==> src/rtl/rom_read_arbiter_if.sv <==
// rom_read_arbiter_if: requester handshake, response and ROM-side signals of the ROM read arbiter
interface rom_read_arbiter_if #(
  parameter int NUM_REQ    = 4,
  parameter int DATA_WIDTH = 16,
  parameter int ADDR_WIDTH = 8
);
  logic [NUM_REQ-1:0]            req_valid;
  logic [NUM_REQ*ADDR_WIDTH-1:0] req_addr;
  logic [NUM_REQ-1:0]            req_ready;
  logic [NUM_REQ-1:0]            rsp_valid;
  logic [DATA_WIDTH-1:0]         rsp_data;
  logic [ADDR_WIDTH-1:0]         rom_addr;
  logic [DATA_WIDTH-1:0]         rom_data;
  modport slave (input req_valid, req_addr, rom_data, output req_ready, rsp_valid, rsp_data, rom_addr);
  modport master (output req_valid, req_addr, rom_data, input req_ready, rsp_valid, rsp_data, rom_addr);
endinterface

==> src/rtl/rom_read_arbiter.sv <==
// rom_read_arbiter: shares one single-port ROM among NUM_REQ readers; ROM_ARB_FIXED_PRI_EN selects fixed priority instead of round-robin
module rom_read_arbiter #(
  parameter int    NUM_REQ    = 4,
  parameter int    DATA_WIDTH = 16,
  parameter int    ADDR_WIDTH = 8,
  parameter string OUTPUT_REG = "FALSE"
) (
  input logic              clk,
  input logic              rst,
  rom_read_arbiter_if.slave bus
);
  localparam int ROM_LAT = (OUTPUT_REG == "TRUE") ? 2 : 1;
  localparam int LAT     = 1 + ROM_LAT;
  localparam int IW      = (NUM_REQ > 1) ? $clog2(NUM_REQ) : 1;
  logic [IW-1:0]         win;
  logic                  found;
  logic                  accept;
  logic [ADDR_WIDTH-1:0] rom_addr_q, rom_addr_d;
  logic [LAT-1:0]        vld_q, vld_d;
  logic [IW-1:0]         idx_q [LAT];
  logic [IW-1:0]         idx_d [LAT];
`ifdef ROM_ARB_FIXED_PRI_EN
  // lowest asserted index wins; scanning downward lets the lowest overwrite
  always_comb begin
    win   = '0;
    found = 1'b0;
    for (int j = NUM_REQ - 1; j >= 0; j--)
      if (bus.req_valid[j]) begin
        win   = IW'(j);
        found = 1'b1;
      end
  end
`else
  logic [IW-1:0] ptr_q, ptr_d;
  // search from ptr+1 upward with wrap; scanning farthest-first lets the nearest overwrite
  always_comb begin
    win   = '0;
    found = 1'b0;
    for (int j = NUM_REQ; j >= 1; j--)
      if (bus.req_valid[(int'(ptr_q) + j) % NUM_REQ]) begin
        win   = IW'((int'(ptr_q) + j) % NUM_REQ);
        found = 1'b1;
      end
  end
  assign ptr_d = accept ? win : ptr_q;
  // pointer starts at the last requester so requester 0 wins first
  always_ff @(posedge clk)
    if (rst) ptr_q <= IW'(NUM_REQ - 1);
    else     ptr_q <= ptr_d;
`endif
  assign accept     = found & ~rst;
  assign rom_addr_d = accept ? bus.req_addr[win*ADDR_WIDTH +: ADDR_WIDTH] : rom_addr_q;
  // tag shift register tracks owner of each in-flight read, aligned to ROM latency
  always_comb begin
    vld_d    = {vld_q[LAT-2:0], accept};
    idx_d[0] = win;
    for (int i = 1; i < LAT; i++) idx_d[i] = idx_q[i-1];
  end
  // ROM address register and tag pipeline state
  always_ff @(posedge clk)
    if (rst) begin
      rom_addr_q <= '0;
      vld_q      <= '0;
      idx_q      <= '{default: '0};
    end else begin
      rom_addr_q <= rom_addr_d;
      vld_q      <= vld_d;
      idx_q      <= idx_d;
    end
  assign bus.req_ready = accept ? NUM_REQ'(1) << win : '0;
  assign bus.rsp_valid = vld_q[LAT-1] ? NUM_REQ'(1) << idx_q[LAT-1] : '0;
  assign bus.rsp_data  = (|bus.rsp_valid) ? bus.rom_data : {DATA_WIDTH{1'b0}};
  assign bus.rom_addr  = rom_addr_q;
endmodule
==> src/flat_wrapper.sv <==
// flat-port wrapper written by rule: the top's interface ports become plain ports
module rom_read_arbiter_flat 
#(
  parameter int    NUM_REQ    = 4,
  parameter int    DATA_WIDTH = 16,
  parameter int    ADDR_WIDTH = 8,
  parameter string OUTPUT_REG = "     "
)
  (clk, rst, bus_req_valid, bus_req_addr, bus_rom_data, bus_req_ready, bus_rsp_valid, bus_rsp_data, bus_rom_addr);
  rom_read_arbiter_if #(.NUM_REQ(NUM_REQ), .DATA_WIDTH(DATA_WIDTH), .ADDR_WIDTH(ADDR_WIDTH)) bus_i ();
  input logic clk;
  input logic rst;
  input wire logic [$bits(bus_i.req_valid)-1:0] bus_req_valid;
  input wire logic [$bits(bus_i.req_addr)-1:0] bus_req_addr;
  input wire logic [$bits(bus_i.rom_data)-1:0] bus_rom_data;
  output wire logic [$bits(bus_i.req_ready)-1:0] bus_req_ready;
  output wire logic [$bits(bus_i.rsp_valid)-1:0] bus_rsp_valid;
  output wire logic [$bits(bus_i.rsp_data)-1:0] bus_rsp_data;
  output wire logic [$bits(bus_i.rom_addr)-1:0] bus_rom_addr;
  assign bus_i.req_valid = bus_req_valid;
  assign bus_i.req_addr = bus_req_addr;
  assign bus_i.rom_data = bus_rom_data;
  assign bus_req_ready = bus_i.req_ready;
  assign bus_rsp_valid = bus_i.rsp_valid;
  assign bus_rsp_data = bus_i.rsp_data;
  assign bus_rom_addr = bus_i.rom_addr;
  rom_read_arbiter #(.NUM_REQ(NUM_REQ), .DATA_WIDTH(DATA_WIDTH), .ADDR_WIDTH(ADDR_WIDTH), .OUTPUT_REG(OUTPUT_REG)) u_core (.clk(clk), .rst(rst), .bus(bus_i));
endmodule
==> config.mk <==
export PLATFORM = ihp-sg13g2
export DESIGN_NAME = rom_read_arbiter_flat
export DESIGN_NICKNAME = d
export VERILOG_FILES = /design/src/rtl/rom_read_arbiter_if.sv /design/src/rtl/rom_read_arbiter.sv /design/src/flat_wrapper.sv
export SDC_FILE = /design/constraint.sdc
export NUM_CORES = 1
export LEC_CHECK = 0
export ABC_CLOCK_PERIOD_IN_PS = 1190
export BUFFER_PORTS_ARGS = -buffer_cell sg13g2_buf_2
export CAP_MARGIN = 20
export CORE_MARGIN = 20
export CORE_UTILIZATION = 44
export DETAILED_ROUTE_END_ITERATION = 12
export PLACE_DENSITY_LB_ADDON = 0.2
export SYNTH_ARGS = -nofsm -noshare
export SYNTH_HDL_FRONTEND = slang
export SYNTH_SLANG_ARGS = --single-unit
==> constraint.sdc <==
create_clock -name clk -period 1.19 [get_ports clk]
set_input_delay 0.119 -clock clk [delete_from_list [all_inputs] [get_ports clk]]
set_output_delay 0.119 -clock clk [all_outputs]
set_load 0.03 [all_outputs]
Yosys cells after proc, flatten, opt, wreduce, memory -nomap -nowiden
Cells that the tools add are included.

storage, ports and cells
  bits in registers = 16
  output and inout bits = 32
  word-level logic and storage cells = 50

operators by class
  bitwise logic cells = 6
  magnitude comparators = 4
  add/sub/neg operators = 4
  reduce and logical (&&, ||, !) cells = 5
  shift operators = 3
  muxes and demuxes = 23

operators by type and width
  operator                                                                       number
  32-bit by 6-bit indexed part select with 8-bit output                          1
  3-bit by 4-bit less-than comparator with 1-bit output (second input constant)  4
  16-bit two-way mux                                                             1
  1-bit two-way mux                                                              12
  1-bit binary-select mux with 2-bit select                                      4
  2-bit two-way mux                                                              4
  4-bit two-way mux                                                              2
  2-bit OR reduction                                                             4
  1-bit by 2-bit << shifter with 4-bit output (first input constant)             2
  2-bit by 1-bit adder with 2-bit output (second input constant)                 2
  2-bit adder (second input constant)                                            2
  1-bit bitwise AND (first input constant)                                       4
  4-bit OR reduction                                                             1
  1-bit bitwise AND                                                              1
  1-bit NOT                                                                      1

Depth between registers and ports, before layout
Gate-level depths: netlist of run 1.

  word-level depth = 12
  gate-level depth with buffers = 8

Least setup slack after synthesis of run 1
Ideal clock, no wire load.

  kind = register to output
  start = reg u_core.ptr_q[1]
  end = out bus_req_ready[0]
  required time = 1.071 ns
  stages on the path, launching flop included = 7
  path slack = -0.087 ns
  arrival time = 1.158 ns
  cell sequence = dfrbpq_1 mux2_1 a22oi_1 o21ai_1 buf_8 buf_16 nor4_1

between the ends
  word-level cells in the longest chain between the ends = 10
  elaborated cells between the ends (all ways) = 27
  those cells by class = add/sub: 4; shift: 1; mux: 21; bitwise: 1

RTL lines
  element                                                                           RTL line                                        source
  start, declared                                                                   rom_read_arbiter.sv:34                          logic [IW-1:0] ptr_q, ptr_d;
  start signal, assigned                                                            rom_read_arbiter.sv:48                          if (rst) ptr_q <= IW'(NUM_REQ - 1);
  start signal, assigned                                                            rom_read_arbiter.sv:49                          else ptr_q <= ptr_d;
  2-bit by 1-bit adder with 2-bit output                                            rom_read_arbiter.sv:40, rom_read_arbiter.sv:41
  1-bit binary-select mux with 2-bit select                                         rom_read_arbiter.sv:40                          if (bus.req_valid[(int'(ptr_q) + j) % NUM_REQ]) begin
  1-bit two-way mux (not written as such) (2 in a row)                              rom_read_arbiter.sv:40
  2-bit two-way mux or 1-bit two-way mux (tied branches) (4 in a row)               rom_read_arbiter.sv:40
  1-bit by 2-bit << shifter with 4-bit output or 1-bit bitwise AND (tied branches)  rom_read_arbiter.sv:70, rom_read_arbiter.sv:51
  4-bit two-way mux (*)                                                             rom_read_arbiter.sv:70                          assign bus.req_ready = accept ? NUM_REQ'(1) << win : '0;
  end, declared                                                                     flat_wrapper.sv:16                              output wire logic [$bits(bus_i.req_ready)-1:0] bus_req_ready;

Mark *: on every way between the ends. The rest lies on a longest branch, timed or not. The select of a mux whose other input is x is not followed.

Worst setup path in the final report of run 1
  start = reg u_core.ptr_q[1]
  end = out bus_req_ready[1]

Same word-level chain as after synthesis.

==> run summary, run 1 <==
final setup vio count = 6
final RePlAce weighted congestion = 0.652
CP top delay family = buffers and inverters
Total GRT Usage = 0.0726
Worst Tran Pin Value = 175 ps
WL final = 6230 um
via count = 1209
vias in the first global route = 1214
Sw Share = 0.247
post-route clock period utilization = 1.03
critical path fanouts, max = 5
CTS Buf Count = 5
antenna viol nets, final = 0
Syn Area/Cell = 17.7 um2
I/O Buffers = 85
DRC = 0
Fmax achieved = 0.816 GHz
register area share after synthesis = 0.376
# rows = 17
Core ar. = 0.00441 mm2
status = complete, but fails checks
Pins Over Slew Limit = 0
n_taps = 0
Distinct cells, synth = 29
HP Class = in2reg
final core utilization = 0.717
Chip Width = 109 um
Die Ht = 109 um
crit path buf inv count = 3
Initial Utilization = 0.473
CP Data Arrival Time = 1110 ps
CP cell instances = nand2b_2, a21oi_2, o21ai_1, buf_4, buf_8, and3_1, buf_8
DR WL Metal4 = 44 um
Startpoint Class = flop
max-cap viol count = 0
# H-tree levels = 2
post-DP HPWL = 5250 um
Internal = 1.14 mW
area grow syn2layout = 51.7%
cell area after synthesis = 0.00209 mm2
sum of negative setup slack = -109 ps
clock buffer depth = 2
clock slew at reported path FFs = 60 ps
worst vdd ir = 4.62 mV
IO Count = 86
final cell count without fillers = 235
CTS Hold Bufs = 0
Primary FF master, synth = dfrbpq_1
most numerous cell on the critical path = buf_8
share of cells above drive strength 1 = 0.540
RSZ-0062 raised after global routing = true
largest net degree at the start of global routing = 9
die area = 0.0119 mm2
Synth top area share = 0.376
slew margin rel. = 0.930
Worst Path Required = 1070 ps
pins over their fanout limit = 0
cells after synthesis = 118
most common cell after layout, fill and taps aside = buf_2
Metal3 WL = 2490 um
Clock Power Share = 0.137
WS Path Type = reg2out
power per cell area = 479 mW/mm2
routed length on Metal2 = 3690 um
Final Hold Fails = 0
dpl cells = 220
sequential power share = 0.530
CP max stage cell = dfrbpq_2
violated checks = negative setup slack
synth top area cells = dfrbpq_1 38%, mux4_1 11%, and2_1 7.8%, buf_16 4.3%, mux2_1 4.3%
Final WS setup = -35.9 ps
most frequent cells in the layout = 88 x buf_2, 18 x and2_1, 16 x tiehi
nets = 291
Top Layer Used = Metal4
Sink Count = 16
wire per inst = 26.5 um
min cycle time layout = 1230 ps
Leak = 103 nW
initial antenna violation count = 0
#FFs+latches synth = 16
First DRT Iteration DRCs = 53
drt pass-1 iters = 4
hold slack final = 97.8 ps
Slowest Stage Delay on Critical Path = 230 ps
first-pass GRT wire length = 9090 um
Clk Latency, worst-skew pair = 190 ps
vias per cell = 5.14
clk_skew = 7.74 ps
fillers = 213
Switch Pwr = 0.374 mW
pre-CTS setup slack = 32.2 ps
CTS root buffer = buf_2
total gr overflow = 0
Comb pwr share = 0.332
Worst Setup End Kind = output pin
Synthesis Warnings = 1
CTS tree = built
cell taking the most area after synthesis = dfrbpq_1
Antenna diodes = 0
==> cells in the mapped netlist, types with 4 or more instances <==
cell type	n
and2_1	18
a21oi_1	5
mux2_1	5
nor2_1	6
a21oi_2	5
mux4_1	6
nand2b_1	4
dfrbpq_1	16
nand2_1	11
inv_1	4
buf_1	4
nand2_2	4
nor2b_1	4
==> layer usage <==
metal	GRT usage	vias to the layer above
Metal1	-	635
Metal2	0.196	558
Metal3	0.106	16
Metal4	0	0
Metal5	0	-
==> kinds of logic after synthesis <==
family / synth area share
multiplexers: 0.153
AO/OA/AOI/OAI: 0.0748
other: 0.00348
AND/OR/NAND/NOR: 0.297
buffers and inverters: 0.0965
flip-flops: 0.376
==> per-stage QoR <==
stage / power, mW / cell area, um2
finish: 1.52 / 3160
global route: 1.59 / 3160
CTS: 1.50 / 3110
detailed placement: 1.24 / 2900
global placement: 1.23 / 2900
floorplan: 1.13 / 2210
==> registers in the layout, indices dropped and copies added (netlist names) <==
signal and flops:
u_core.idx_d 2, u_core.ptr_q 2, u_core.idx_q 2, u_core.vld_q 2
u_core.bus.rom_addr 8
==> path summary, 6_finish.rpt <==
kind | startpoint | end | slack (ps) | depth (start not counted)
min reg2reg | u_core.idx_d[1] | u_core.idx_q[1] | 260 | 1
max reg2reg | u_core.ptr_q[1] | u_core.bus.rom_addr[2] | -10 | 8
max | u_core.ptr_q[1] | bus_req_ready[1] | -40 | 7
min | rst | u_core.bus.rom_addr[3] | 100 | 2
==> power groups by stage <==
| stage | sequential [mW] | clock, mW | combinational [mW] |
|---|---|---|---|
| 2_1_floorplan | 0.838 | 0 | 0.295 |
| 3_3_place_gp | 0.810 | 0 | 0.421 |
| 3_5_place_dp | 0.812 | 0 | 0.432 |
| 4_1_cts | 0.803 | 0.216 | 0.484 |
| 5_1_grt | 0.808 | 0.244 | 0.537 |
| 6_report | 0.805 | 0.208 | 0.504 |
==> cell type report <==
cell class / count / area (um2) / area share
sequential: 16 / 787 / 0.249
clock buffer: 5 / 45.4 / 0.0143
tie: 16 / 116 / 0.0367
inverter: 5 / 29.0 / 0.00917
multi-input combinational: 87 / 1140 / 0.360
timing repair buffer: 106 / 1050 / 0.331
==> repair_timing <==
item                       4_1_cts  5_1_grt
setup endpoints to repair        4       12
setup buffers                    9        3
pin swaps                       10        4
resized for setup               15        9
Power figures use the tool's default switching activity.
==> inputs of run 2 (changes only) <==
--- a/config.mk
+++ b/config.mk
@@ -12,6 +12,7 @@
 export CORE_UTILIZATION = 44
 export DETAILED_ROUTE_END_ITERATION = 12
 export PLACE_DENSITY_LB_ADDON = 0.2
+export REMOVE_ABC_BUFFERS = 1
 export SYNTH_ARGS = -nofsm -noshare
 export SYNTH_HDL_FRONTEND = slang
 export SYNTH_SLANG_ARGS = --single-unit
==> run summary, run 2 (synthesis results as in run 1) <==
status = complete, but fails checks
violated checks = negative setup slack
sequential power share = 0.534
Leak = 102 nW
area grow syn2layout = 50.4%
share of cells above drive strength 1 = 0.536
most common cell after layout, fill and taps aside = buf_2
WL final = 6080 um
largest net degree at the start of global routing = 9
CTS root buffer = buf_2
first-pass GRT wire length = 8930 um
I/O Buffers = 85
nets = 291
Worst Setup End Kind = output pin
Switch Pwr = 0.364 mW
Largest register FFs = 8
final instance area = 0.00314 mm2
post-DP HPWL = 5070 um
HP Class = in2reg
Core ar. = 0.00441 mm2
# rows = 17
Reg-to-Reg Start = u_core.ptr_q[1]
dpl cells = 221
sum of negative setup slack = -134 ps
Pins Over Slew Limit = 0
FF-to-FF End = u_core.bus.rom_addr[6]
Top Layer Used = Metal4
Sw Share = 0.242
clk_skew = 8.20 ps
clock buffer depth = 2
wire per inst = 25.9 um
slew margin rel. = 0.914
final core utilization = 0.712
Internal = 1.14 mW
flop2flop setup slack = -30 ps
Total GRT Usage = 0.0705
die area = 0.0119 mm2
initial antenna violation count = 0
Fmax achieved = 0.814 GHz
Worst Tran Pin Value = 215 ps
Metal3 WL = 2340 um
final RePlAce weighted congestion = 0.583
vias per cell = 5.07
Final WS setup = -38.9 ps
# H-tree levels = 2
Comb pwr share = 0.331
post-route clock period utilization = 1.03
power per cell area = 480 mW/mm2
IO Count = 86
Area after DPL = 0.00289 mm2
most frequent cells in the layout = 92 x buf_2, 18 x and2_1, 16 x tiehi
CTS Buf Count = 5
DRC = 0
fillers = 218
Antenna diodes = 0
Chip Width = 109 um
Sink Count = 16
Multi-input gate area = 0.00111 mm2
max-cap viol count = 0
critical path fanouts, max = 5
Final Hold Fails = 0
drt pass-1 iters = 4
Worst Path Required = 1070 ps
Die Ht = 109 um
CP Data Arrival Time = 1110 ps
CTS tree = built
antenna viol nets, final = 0
n_taps = 0
First DRT Iteration DRCs = 40
min cycle time layout = 1230 ps
worst setup path startpoint = u_core.ptr_q[1]
final setup vio count = 9
Clock Power Share = 0.135
final cell count without fillers = 235
hold depth = 2
RSZ-0062 raised after global routing = true
routed length on Metal2 = 3650 um
pins over their fanout limit = 0
Initial Utilization = 0.473
CTS Hold Bufs = 0
Startpoint Class = flop
vias in the first global route = 1209
Clk Latency, worst-skew pair = 190 ps
WS Path Type = reg2out
storage element area = 787 um2
DR WL Metal4 = 94 um
Reg2Reg Depth = 8
hold endpoint = u_core.bus.rom_addr[1]
total gr overflow = 0
hold_sp = rst
clock slew at reported path FFs = 50 ps
via count = 1192
worst vdd ir = 3.24 mV
-- run 2: changes by cell type in the layout (fill, tap and decap cells not counted), moves of 2 or more --
cell,change
a21oi_1,+2
a21oi_2,-2
buf_1,-4
buf_2,+4
-- run 2: power by group through the flow --
stage	clock network (mW)	registers [mW]	logic [mW]
2_1_floorplan	0	0.841	0.238
3_3_place_gp	0	0.811	0.418
3_5_place_dp	0	0.813	0.428
4_1_cts	0.213	0.805	0.476
5_1_grt	0.233	0.808	0.529
6_report	0.203	0.805	0.498
-- run 2: metrics by stage --
step	total power, mW	hold WS (ps)	setup slack [ps]
final	1.51	122	-38.9
after global routing	1.57	117	-112
after CTS	1.49	123	-25.4
after detailed placement	1.24	252	-7.42
after global placement	1.23	250	36.2
after floorplan	1.08	169	-422
-- run 2: timing repair --
item / in CTS / in global routing
endpoints found under the setup margin: 6 / 12
setup buffers: 7 / 2
pin swaps: 5 / 5
resized for setup: 15 / 5
-- run 2: final cells by class --
cell class	instances	area share
inverter	5	0.00925
sequential	16	0.251
timing repair buffer	106	0.334
tie	16	0.0370
clock buffer	5	0.0145
multi-input combinational	87	0.355
-- run 2: layer usage --
metal	track usage	vias to the layer above
Metal5	0	-
Metal4	0.000805	0
Metal3	0.101	19
Metal2	0.193	537
Metal1	-	636
-- run 2: worst max-delay path, cell delays in order, from the launching register on --
cell,delay [ps]
dfrbpq_2,210
nand2b_1,90
a21oi_2,50
o21ai_1,130
buf_4,140
buf_8,70
and3_1,130
buf_8,90
-- run 2: worst max-delay path by stage --
stage,cells past startpoint,slack (ps),endpoint
final,7,-40,bus_req_ready[1]
after global routing,7,-110,bus_req_ready[1]
after CTS,7,-30,bus_req_ready[1]
after detailed placement,8,-7,u_core.bus.rom_addr[7]
after global placement,8,40,u_core.bus.rom_addr[7]
after floorplan,6,-420,u_core.bus.rom_addr[1]
==> inputs of run 3 (changes only) <==
--- a/config.mk
+++ b/config.mk
@@ -8,10 +8,10 @@
 export ABC_CLOCK_PERIOD_IN_PS = 1190
 export BUFFER_PORTS_ARGS = -buffer_cell sg13g2_buf_2
 export CAP_MARGIN = 20
-export CORE_MARGIN = 20
-export CORE_UTILIZATION = 44
+export CORE_ASPECT_RATIO = 0.75
+export CORE_UTILIZATION = 25
 export DETAILED_ROUTE_END_ITERATION = 12
-export PLACE_DENSITY_LB_ADDON = 0.2
+export PLACE_DENSITY = 0.61
 export REMOVE_ABC_BUFFERS = 1
 export SYNTH_ARGS = -nofsm -noshare
 export SYNTH_HDL_FRONTEND = slang
==> run summary, run 3 (synthesis results as in run 1) <==
status = complete, but fails checks
n_taps = 0
Largest register FFs = 8
Chip Width = 140 um
pre-CTS setup slack = -3.37 ps
HP Class = in2reg
post-DP HPWL = 4750 um
hold depth = 2
total gr overflow = 0
Switch Pwr = 0.353 mW
Sw Share = 0.227
final RePlAce weighted congestion = 0.495
Internal = 1.20 mW
vias in the first global route = 1166
storage element area = 786 um2
sequential power share = 0.518
CTS Hold Bufs = 0
Worst Tran Pin Value = 181 ps
die area = 0.0160 mm2
Antenna diodes = 0
violated checks = negative setup slack
Pwr Total = 1.55 mW
most common cell after layout, fill and taps aside = buf_2
most frequent cells in the layout = 89 x buf_2, 18 x and2_1, 16 x tiehi
Sink Count = 16
Leak = 318 nW
RSZ-0062 raised after global routing = true
slew margin rel. = 0.928
largest net degree at the start of global routing = 9
antenna viol nets, final = 0
Multi-input gate area = 0.00111 mm2
Fmax achieved = 0.830 GHz
WL final = 5510 um
Worst Setup End Kind = flop
Reg-to-Reg Start = u_core.ptr_q[1]
Comb pwr share = 0.308
Startpoint Class = flop
Final WS setup = -14.9 ps
CP Data Arrival Time = 1260 ps
area grow syn2layout = 49.8%
pins over their fanout limit = 0
fillers = 529
hold_sp = rst
WS Path Type = reg2reg
clk_skew = 1.74 ps
Clk Latency, worst-skew pair = 180 ps
Worst Path Required = 1250 ps
wire per inst = 23.7 um
initial antenna violation count = 0
post-route clock period utilization = 1.01
I/O Buffers = 85
worst vdd ir = 3.61 mV
clock buffer depth = 2
Total GRT Usage = 0.0470
FF-to-FF End = u_core.bus.rom_addr[6]
Die Ht = 114 um
CTS Buf Count = 5
clock slew at reported path FFs = 40 ps
final setup vio count = 6
Core ar. = 0.00795 mm2
share of cells above drive strength 1 = 0.539
vias per cell = 4.78
CTS root buffer = buf_4
Clock Power Share = 0.174
IO Count = 86
Reg2Reg Depth = 8
power per cell area = 497 mW/mm2
nets = 288
max-cap viol count = 0
CP cell instances = mux2_1, a22oi_1, o21ai_1, buf_8, buf_2, mux4_1, nand2_2, a21oi_2
CTS tree = built
Pins Over Slew Limit = 0
DRC = 0
CP max stage cell = mux4_1
hold endpoint = u_core.bus.rom_addr[7]
Slowest Stage Delay on Critical Path = 210 ps
min cycle time layout = 1200 ps
First DRT Iteration DRCs = 40
via count = 1110
first-pass GRT wire length = 7980 um
flop2flop setup slack = -10 ps
Final Hold Fails = 0
# rows = 20
Initial Utilization = 0.263
drt pass-1 iters = 4
# H-tree levels = 2
critical path fanouts, max = 4
==> run 3: changes by cell type in the layout (fill, tap and decap cells not counted), sizes merged <==
cell | before | now
buf | 111 | 108
==> run 3: metal layers <==
metal   global-route usage  vias to the layer above  wire (um)
Metal3              0.0619                       10       1950
Metal2               0.137                      468       3510
Metal5                   0                        -          0
Metal4                   0                        0         48
Metal1                   -                      632          -
==> run 3: worst max-delay path, delay by kind of cell (launching register included) <==
| family | cells | cell delay (ps) |
|---|---|---|
| mux | 2 | 370 |
| compound gates | 3 | 230 |
| buf+inv | 2 | 210 |
| flops | 1 | 200 |
| simple gates | 1 | 60 |
==> run 3: metrics by stage <==
step	utilization	std cells	area, um2	TNS (ps)	hold slack (ps)
6_report	0.393	232	3130	-68.8	144
5_1_grt	0.393	232	3130	-877	133
4_1_cts	0.389	232	3090	-83.7	126
3_5_place_dp	0.365	221	2900	-10.3	250
3_3_place_gp	0.365	221	2900	-17.0	251
2_1_floorplan	-	124	2020	-4390	169
==> run 3: how the worst max path moves through the flow <==
stage | from | end | slack, ps
after floorplan | u_core.ptr_q[1] | u_core.bus.rom_addr[1] | -420
after global placement | u_core.ptr_q[1] | u_core.bus.rom_addr[2] | -10
after detailed placement | bus_req_valid[1] | u_core.bus.rom_addr[5] | -3
after CTS | u_core.ptr_q[1] | bus_req_ready[1] | -20
after global routing | u_core.ptr_q[1] | bus_req_ready[2] | -90
final | u_core.ptr_q[1] | u_core.bus.rom_addr[6] | -10
==> run 3: what timing repair did <==
action | in CTS | in global routing
resized for setup | 12 | 8
setup buffers | 6 | 0
endpoints found under the setup margin | 6 | 12
pin swaps | 5 | 3
==> run 3: final cells by class <==
type                       instances  share of cell area
clock buffer                       5              0.0232
inverter                           5              0.0110
multi-input combinational         87               0.355
sequential                        16               0.251
tie                               16              0.0371
timing repair buffer             103               0.322
==> run 3: power groups by stage <==
stage	Sequential, mW	Combinational (mW)	Clock (mW)
2_1_floorplan	0.841	0.238	0
3_3_place_gp	0.811	0.429	0
3_5_place_dp	0.812	0.431	0
4_1_cts	0.805	0.468	0.284
5_1_grt	0.808	0.518	0.310
6_report	0.805	0.478	0.270
